### config.mk
export PLATFORM = asap7
export DESIGN_NAME = imem_fetch_ctrl
export DESIGN_NICKNAME = d
export VERILOG_FILES = /design/src/rtl/imem_fetch_ctrl_pkg.sv /design/src/rtl/imem_fetch_ctrl.sv
export SDC_FILE = /design/constraint.sdc
export NUM_CORES = 1
export LEC_CHECK = 0
export BUFFER_PORTS_ARGS = -buffer_cell BUFx2_ASAP7_75t_R
export CELL_PAD_IN_SITES_DETAIL_PLACEMENT = 0
export CELL_PAD_IN_SITES_GLOBAL_PLACEMENT = 1
export CORE_UTILIZATION = 39
export CORNER = WC
export CTS_BUF_LIST = BUFx8_ASAP7_75t_R
export DETAILED_ROUTE_END_ITERATION = 10
export MAX_ROUTING_LAYER = M5
export PLACE_DENSITY = 0.76
export SETUP_SLACK_MARGIN = 20.0
export SYNTH_ARGS = -nofsm -noshare
export SYNTH_HDL_FRONTEND = slang
export SYNTH_SLANG_ARGS = --single-unit
### constraint.sdc
# times in ps, capacitances in fF
create_clock -name clock -period 500 [get_ports clock]
set_clock_uncertainty 20 [all_clocks]
set_input_delay 100 -clock clock [delete_from_list [all_inputs] [get_ports clock]]
set_output_delay 100 -clock clock [all_outputs]
set_load 2 [all_outputs]
### src/rtl/imem_fetch_ctrl_pkg.sv
// Shared definitions for the instruction-memory fetch controller: state encoding,
// memory geometry and the PC alignment/range check.
package imem_fetch_ctrl_pkg;

    localparam int unsigned IMEM_BYTES  = 4096;
    localparam int unsigned INSTR_BYTES = 4;
    localparam logic [31:0] RESET_PC_DEF = 32'h0000_0000;

    typedef enum logic [2:0] {
        ST_IDLE  = 3'd0,
        ST_ISSUE = 3'd1,
        ST_WAIT  = 3'd2,
        ST_HOLD  = 3'd3,
        ST_FAULT = 3'd4
    } fetch_state_e;

    // True when pc cannot address a whole word inside a memory of mem_bytes bytes.
    function automatic logic pc_fault(input logic [31:0] pc, input logic [31:0] mem_bytes);
        return (pc[1:0] != 2'b00) || (pc > (mem_bytes - 32'(INSTR_BYTES)));
    endfunction

endpackage

### src/rtl/imem_fetch_ctrl.sv
// Instruction-memory port owner: arbitrates loader byte writes (halted) against
// CPU word fetches (running), tracks the PC and presents instructions to decode.
module imem_fetch_ctrl
    import imem_fetch_ctrl_pkg::*;
#(
    parameter int unsigned ADDR_W   = 12,
    parameter logic [31:0] RESET_PC = RESET_PC_DEF
) (
    input  logic              clock,
    input  logic              reset_n,
    input  logic              run,
    input  logic              ld_req,
    input  logic [ADDR_W-1:0] ld_addr,
    input  logic [7:0]        ld_data,
    output logic              ld_gnt,
    output logic [ADDR_W:0]   ld_count,
    input  logic              redirect_valid,
    input  logic [31:0]       redirect_pc,
    input  logic              instr_ready,
    output logic              instr_valid,
    output logic [31:0]       instr,
    output logic [31:0]       pc_out,
    output logic              fault,
    output logic              mem_re,
    output logic              mem_we,
    output logic [ADDR_W-1:0] mem_addr,
    output logic [7:0]        mem_wdata,
    input  logic [31:0]       mem_rdata
);

    localparam int unsigned CNT_W     = ADDR_W + 1;
    localparam logic [31:0] MEM_BYTES = 32'(1) << ADDR_W;
    localparam logic [CNT_W-1:0] CNT_MAX = {1'b1, {ADDR_W{1'b0}}};

    fetch_state_e     state, state_nxt;
    logic [31:0]      pc, pc_nxt;
    logic [31:0]      instr_nxt, pc_out_nxt;
    logic [CNT_W-1:0] cnt_nxt;

    // Next-state, datapath updates and memory-port decode.
    always_comb begin
        state_nxt  = state;
        pc_nxt     = pc;
        instr_nxt  = instr;
        pc_out_nxt = pc_out;
        cnt_nxt    = ld_count;
        ld_gnt     = 1'b0;
        mem_re     = 1'b0;
        mem_we     = 1'b0;
        mem_addr   = pc[ADDR_W-1:0];
        mem_wdata  = 8'h00;

        unique case (state)
            ST_IDLE: begin
                if (run) begin
                    state_nxt = ST_ISSUE;
                end else if (ld_req) begin
                    ld_gnt    = 1'b1;
                    mem_we    = 1'b1;
                    mem_addr  = ld_addr;
                    mem_wdata = ld_data;
                    if (ld_count != CNT_MAX) begin
                        cnt_nxt = ld_count + CNT_W'(1);
                    end
                end
            end
            ST_ISSUE: begin
                if (!run) begin
                    state_nxt = ST_IDLE;
                end else if (redirect_valid) begin
                    pc_nxt = redirect_pc;
                end else if (pc_fault(pc, MEM_BYTES)) begin
                    state_nxt = ST_FAULT;
                end else begin
                    mem_re    = 1'b1;
                    state_nxt = ST_WAIT;
                end
            end
            ST_WAIT: begin
                if (!run) begin
                    state_nxt = ST_IDLE;
                end else if (redirect_valid) begin
                    pc_nxt    = redirect_pc;
                    state_nxt = ST_ISSUE;
                end else begin
                    instr_nxt  = mem_rdata;
                    pc_out_nxt = pc;
                    state_nxt  = ST_HOLD;
                end
            end
            ST_HOLD: begin
                if (!run) begin
                    state_nxt = ST_IDLE;
                end else if (redirect_valid) begin
                    pc_nxt    = redirect_pc;
                    state_nxt = ST_ISSUE;
                end else if (instr_ready) begin
                    pc_nxt    = pc + 32'd4;
                    state_nxt = ST_ISSUE;
                end
            end
            ST_FAULT: begin
                state_nxt = ST_FAULT;
            end
            default: begin
                state_nxt = ST_IDLE;
            end
        endcase

        // Strobes drop the moment reset asserts, without waiting for a clock.
        if (!reset_n) begin
            ld_gnt = 1'b0;
            mem_re = 1'b0;
            mem_we = 1'b0;
        end
    end

    always_ff @(posedge clock or negedge reset_n) begin
        if (!reset_n) begin
            state       <= ST_IDLE;
            pc          <= RESET_PC;
            instr       <= 32'h0;
            pc_out      <= 32'h0;
            instr_valid <= 1'b0;
            fault       <= 1'b0;
            ld_count    <= '0;
        end else begin
            state       <= state_nxt;
            pc          <= pc_nxt;
            instr       <= instr_nxt;
            pc_out      <= pc_out_nxt;
            instr_valid <= (state_nxt == ST_HOLD);
            fault       <= (state_nxt == ST_FAULT);
            ld_count    <= cnt_nxt;
        end
    end

endmodule

==> metrics.cfg, run 1 <==
[status]
outcome=complete, but fails checks
violations=setup timing

[critical_path]
critPathBufInv=1
r2r_setup_slack_ps=16
critPathKind=register to output port
critPathMaxStageDelay_ps=89
cpMostUsedCell=AND4x1
r2r_end=pc[31]$_DFFE_PN0P_
crit_slowest_cell=DFFASRHQNx1
crit_path_max_fanout=2
worstSetupEndpoint=mem_re
crit_start=pc[21]$_DFFE_PN0P_
crit_path_cell_trace=AND4x1, AND4x1, NAND3x1, OR4x1, NOR2x1, BUFx3
r2r_start=pc[21]$_DFFE_PN0P_
rr_worst_depth=6
required_ps=380
crit_cells=6
critPathArrivalTime_ps=431
cp_top_family=simple AND/OR/NAND/NOR gates
end_kind=output port
cp-start-kind=register

[sta]
worst_pin_slew_ps=181
rsz0062_at_grt=true
fin_ws_ps=-50.7
timing.fmax_mhz=1820
relSlewSlack_pct=43.4
setup_violations=23
min_period_ps=551
tns_ps=-537
hold_viol=0
min_period_over_period_pct=110
slew_violations=0

[yosys]
synthCells=654
synth_fa_ha_area_share_pct=0
synth_warnings=1
syn-cell-area_um2=90.1
yosysMostFrequentCell=DFFASRHQNx1
seq_area_frac_synth_pct=47.6
synth_comb_area_leader=compound AO/OA/AOI/OAI gates
async_reset_ff_share_pct=100
synth_top_flop_cell=DFFASRHQNx1
ys_top_cells_by_area=DFFASRHQNx1 48%, AO21x1 6.5%, OA21x2 5.7%
ys_ff_latch=113
synth_xor_area_share_pct=1.97
synth-simple-area-share_pct=20.5
yosysTopAreaCell=DFFASRHQNx1
synth-compound-area-share_pct=20.9
yosys-top-cells-count=113 x DFFASRHQNx1, 110 x INVx1, 67 x AO21x1
ys_types=33
synth_top_area_share_pct=47.6
postSynthAreaPerCell_um2=0.138

[power_and_ir_drop]
p_leak_uw=1.48
irDropWorstVdd_uv=1760
power.density_mw_per_mm2=5490
finalPower_uw=673

[route]
drc_errors=0
via_count=7143
wl_um=2180
ant_nets=0
drtIter0Drc=91
first_pass_iters=4
via_per_inst=6.32
wl_per_cell_um=1.93

[global_route]
grt.busiest_layer=M2
m3_usage_pct=15.4
grt_max_degree=62
grt_pass1_wl_um=3370
grt_use_m4_pct=3.73
grt_use_m2_pct=21.9
groute.usage.overall_pct=11.6
grt.overflow.total=0
grt_pass1_vias=6562

[floorplan]
start_util_pct=40.1
io_pins=192
die_x_um=17.2
core_um2=225
dieArea_um2=296
std_cell_rows=55
die_height_um=17.2

[placed_design]
port_buffers=191
gp_congestion=0.604
dp_cells=1082
dpl_cell_area_um2=114
place_hpwl_um=1640

[finish]
n_antenna_cell=0
final_util_pct=54.5
fin_area_um2=122
fill_cells=1261
drive_above_1_share_pct=42.2
instances_no_fill=1130
finalNetCount=1097
area_growth_syn_to_layout_pct=35.9

[run]
maxCapViolCount=0

[clock_network]
clkLatencyLatePin_ps=89
numCtsBuffers=17
clockBufferDepth=2
cts.clk_slew.worst_paths_ps=21
root_buffer=BUFx8
htreeDepth=4
cts_sinks=113
cts_tree=done

[worst_hold_path]
hold_path_class=input pin to async pin

[placed cells by master (no fill, tap or decap), types with 2 or more instances in the layout]
cell type / synthesis / routed
BUFx2: 39 / 220
INVx1: 110 / 113
DFFASRHQNx1: 113 / 113
TIEHIx1: 1 / 113
AO21x1: 67 / 65
OA21x2: 50 / 50
NAND2x1: 42 / 41
AND2x2: 53 / 39
OR3x1: 21 / 21
BUFx3: 2 / 20
OR4x1: 19 / 19
BUFx8: 0 / 19
BUFx6f: 2 / 17
AND2x4: 0 / 14
NOR2x1: 18 / 13
OAI21x1: 13 / 13
AOI21x1: 13 / 13
AO22x1: 12 / 12
OR5x1: 12 / 12
OR2x2: 9 / 9
XNOR2x2: 9 / 9
AND4x1: 8 / 8
AND3x1: 8 / 8
OAI22x1: 8 / 8
AOI22x1: 8 / 8
NOR2x2: 0 / 5
BUFx12f: 0 / 5
INVx2: 0 / 4
NOR3x1: 3 / 3
INVx3: 0 / 3
AND5x1: 3 / 2
AO21x2: 0 / 2
AO32x1: 2 / 2
OA211x2: 2 / 2
OA22x2: 2 / 2
INVx4: 0 / 2
BUFx5: 0 / 2
[worst min-delay path by stage]
| stage | cells past startpoint | endpoint | slack (ps) |
|---|---|---|---|
| 2_1_floorplan | 0 | fault$_DFF_PN0_ | 52 |
| 3_3_place_gp | 2 | instr[11]$_DFFE_PN0P_ | 82 |
| 3_5_place_dp | 2 | instr[10]$_DFFE_PN0P_ | 81 |
| 4_1_cts | 3 | pc[5]$_DFFE_PN0P_ | 18 |
| 5_1_grt | 3 | pc[5]$_DFFE_PN0P_ | 17 |
| 6_report | 2 | pc[27]$_DFFE_PN0P_ | 20 |
[layer usage]
layer | routed length (um) | up-vias
M7 | 0 | -
M3 | 940 | 434
M6 | 0 | 0
M5 | 101 | 0
M1 | - | 2759
M4 | 232 | 103
M2 | 904 | 3847
[report_power, final]
part | switching [uW] | internal, uW
clock | 84.0 | 107
sequential | 24.0 | 192
combinational | 138 | 126
total | 246 | 425
[worst register-to-register path, stage by stage (launching register included)]
cell and delay (ps):
DFFASRHQNx1 95, BUFx3 40, OR3x1 55, OR5x1 85
OR4x1 85, OR5x1 68, AND3x2 29
[cell type report]
type	count	area (um2)	share of cell area [%]
flip-flops and latches	113	42.8	35.0
repair buffers	265	22.0	18.0
clock buffers	19	3.32	2.71
multi-input cells	387	40.4	33.0
clock inverters	13	0.860	0.703
well taps	110	3.21	2.62
inverters	110	4.81	3.93
tie cells	113	4.94	4.04
[sequential cells by signal, indices dropped and copies added, names as in the netlist]
register / flops
instr_valid: 1
state: 2
pc_out: 32
ld_count: 13
instr: 32
fault: 1
pc: 32
[what timing repair did]
action,CTS,global route
resized for setup,66,16
endpoints found under the setup margin,24,61
endpoints found under the hold margin,18,0
hold buffers,1,0
pin swaps,7,11
setup buffers,6,8
gates cloned,3,0
[through the flow]
step           setup WS [ps]  hold slack, ps
3_5_place_dp            12.5            81.5
2_1_floorplan           6.68            51.8
5_1_grt                -65.5            17.1
6_report               -50.7            20.5
3_3_place_gp            12.3            81.8
4_1_cts                -56.1            18.1
[kinds of logic after synthesis]
kind of cell	after synthesis
simple gates	198
compound gates	178
buf+inv	153
flops	113
xor+xnor	11
other cells	1
No activity file was read; power rests on OpenSTA's default activity.
==> run 2: changes to the inputs <==
Settings changed: REMOVE_ABC_BUFFERS from default to 1.
==> metrics.cfg, run 2 (synthesis results as in run 1) <==
[status]
outcome=complete, but fails checks  ; unchanged
violations=setup timing  ; unchanged

[route]
via_count=7314  ; was 7143
wl_m4_um=214  ; was 232 um
ant_nets=0  ; unchanged
drc_errors=0  ; unchanged
wl_m3_um=990  ; was 940 um
first_pass_iters=4  ; unchanged
wl_per_cell_um=1.98  ; was 1.93 um
via_per_inst=6.42  ; was 6.32
drtIter0Drc=123  ; was 91
wirelength_m2_um=953  ; was 904 um
wl_um=2260  ; was 2180 um

[sta]
min_period_over_period_pct=110  ; about the same
tns_ps=-480  ; was -537 ps
fin_ws_ps=-51.7  ; was -50.7 ps
setup_violations=23  ; unchanged
timing.hold.ws_ps=15.1  ; was 20.5 ps
worst_pin_slew_ps=276  ; was 181 ps
timing.fmax_mhz=1810  ; was 1820 MHz
rsz0062_at_grt=true  ; unchanged
slew_violations=0  ; unchanged
hold_viol=0  ; unchanged
min_period_ps=552  ; was 551 ps
relSlewSlack_pct=13.7  ; was 43.4%

[global_route]
grt_pass1_wl_um=3490  ; was 3370 um
grt_pass1_vias=6656  ; was 6562
groute.usage.overall_pct=12.0  ; was 11.6%
grt.overflow.total=0  ; unchanged
grt_max_degree=76  ; was 62

[critical_path]
rr_worst_depth=6  ; unchanged
crit_path_cell_trace=AND4x1, AND5x1, NAND3x1, OR4x1, NOR2x1, BUFx3  ; was AND4x1, AND4x1, NAND3x1, OR4x1, NOR2x1, BUFx3
critPathBufInv=1  ; unchanged
critPathArrivalTime_ps=432  ; was 431 ps
crit_slowest_cell=DFFASRHQNx1  ; unchanged
critPathKind=register to output port  ; unchanged
critPathMaxStageDelay_ps=89  ; about the same
end_kind=output port  ; unchanged
cp_top_family=simple AND/OR/NAND/NOR gates  ; unchanged
cp-start-kind=register  ; unchanged
crit_path_max_fanout=2  ; unchanged
crit_cells=6  ; unchanged
required_ps=380  ; about the same

[power_and_ir_drop]
irDropWorstVdd_uv=2050  ; was 1760 uV
p_leak_uw=1.50  ; was 1.48 uW
power.density_mw_per_mm2=5440  ; was 5490 mW/mm2
finalPower_uw=670  ; was 673 uW

[clock_network]
clockBufferDepth=2  ; unchanged
cts_sinks=113  ; unchanged
cts.clk_slew.worst_paths_ps=22  ; was 21 ps
numCtsBuffers=17  ; unchanged
htreeDepth=4  ; unchanged
clkLatencyLatePin_ps=88  ; was 89 ps
cts_tree=done  ; unchanged
root_buffer=BUFx8  ; unchanged

[finish]
finalNetCount=1107  ; was 1097
final_common_cell=BUFx2  ; unchanged
top_regs=instr x32, pc x32, pc_out x32  ; unchanged
drive_above_1_share_pct=42.7  ; was 42.2%
final_util_pct=54.8  ; was 54.5%
n_antenna_cell=0  ; unchanged
area_growth_syn_to_layout_pct=36.5  ; was 35.9%
final_cell_mix=227 x BUFx2, 113 x DFFASRHQNx1, 113 x TIEHIx1  ; was 220 x BUFx2, 113 x INVx1, 113 x DFFASRHQNx1, 113 x TIEHIx1, 65 x AO21x1

[floorplan]
start_util_pct=40.1  ; unchanged
std_cell_rows=55  ; unchanged
die_x_um=17.2  ; unchanged
core_um2=225  ; unchanged
die_height_um=17.2  ; unchanged
io_pins=192  ; unchanged
dieArea_um2=296  ; unchanged

[worst_hold_path]
hold_path_class=input pin to async pin  ; unchanged

[run]
maxCapViolCount=0  ; unchanged

[placed_design]
place_hpwl_um=1660  ; was 1640 um
port_buffers=191  ; unchanged
gp_congestion=0.592  ; was 0.604

[run 2: stage by stage]
stage | instances | area [um2] | setup WS, ps
finish | 1139 | 123 | -51.7
CTS | 1131 | 121 | -56.0
global route | 1139 | 123 | -72.2
detailed placement | 1087 | 114 | 14.1
global placement | 1087 | 114 | 15.6
floorplan | 723 | 91.7 | -347
[run 2: report_power, final]
group          internal, uW  switching, uW  leakage, uW
clock network           102           83.6       0.0714
registers               192           23.0        0.227
logic                   129            139         1.20
total                   423            246         1.50
[run 2: what timing repair did]
action,4_1_cts,5_1_grt
pin swaps,15,13
setup buffers,10,8
gates resized for setup,61,25
cloned,3,1
hold endpoints to repair,8,0
hold buffers,1,0
setup endpoints to repair,24,82
[run 2: per-layer routing]
metal,vias to the layer above,share of wire [%],track usage [%]
M7,-,0,-
M6,0,0,-
M2,4020,42,23.3
M3,409,44,16.2
M5,0,4.5,3.09
M4,106,9.5,3.07
M1,2779,-,-
[run 2: layout make-up]
cell class | count | area, um2
clock buffer | 18 | 3.15
tap | 110 | 3.21
fill | 1307 | 102
inverter | 110 | 4.81
multi-input combinational | 387 | 40.3
clock inverter | 13 | 0.875
tie | 113 | 4.94
timing repair buffer | 275 | 22.9
sequential | 113 | 42.8
[run 2: worst paths after layout]
check                                      start                        to  slack [ps]
max in group asynchronous                reset_n    pc_out[10]$_DFFE_PN0P_         272
min                                      reset_n        state[1]$_DFF_PN0_          15
min in group clock                redirect_pc[4]         pc[4]$_DFFE_PN0P_          23
max reg2reg                   state[0]$_DFF_PN0_  ld_count[11]$_DFFE_PN0P_          13
min reg2reg                instr[28]$_DFFE_PN0P_     instr[28]$_DFFE_PN0P_          82
max                            pc[0]$_DFFE_PN0P_                    mem_re         -52
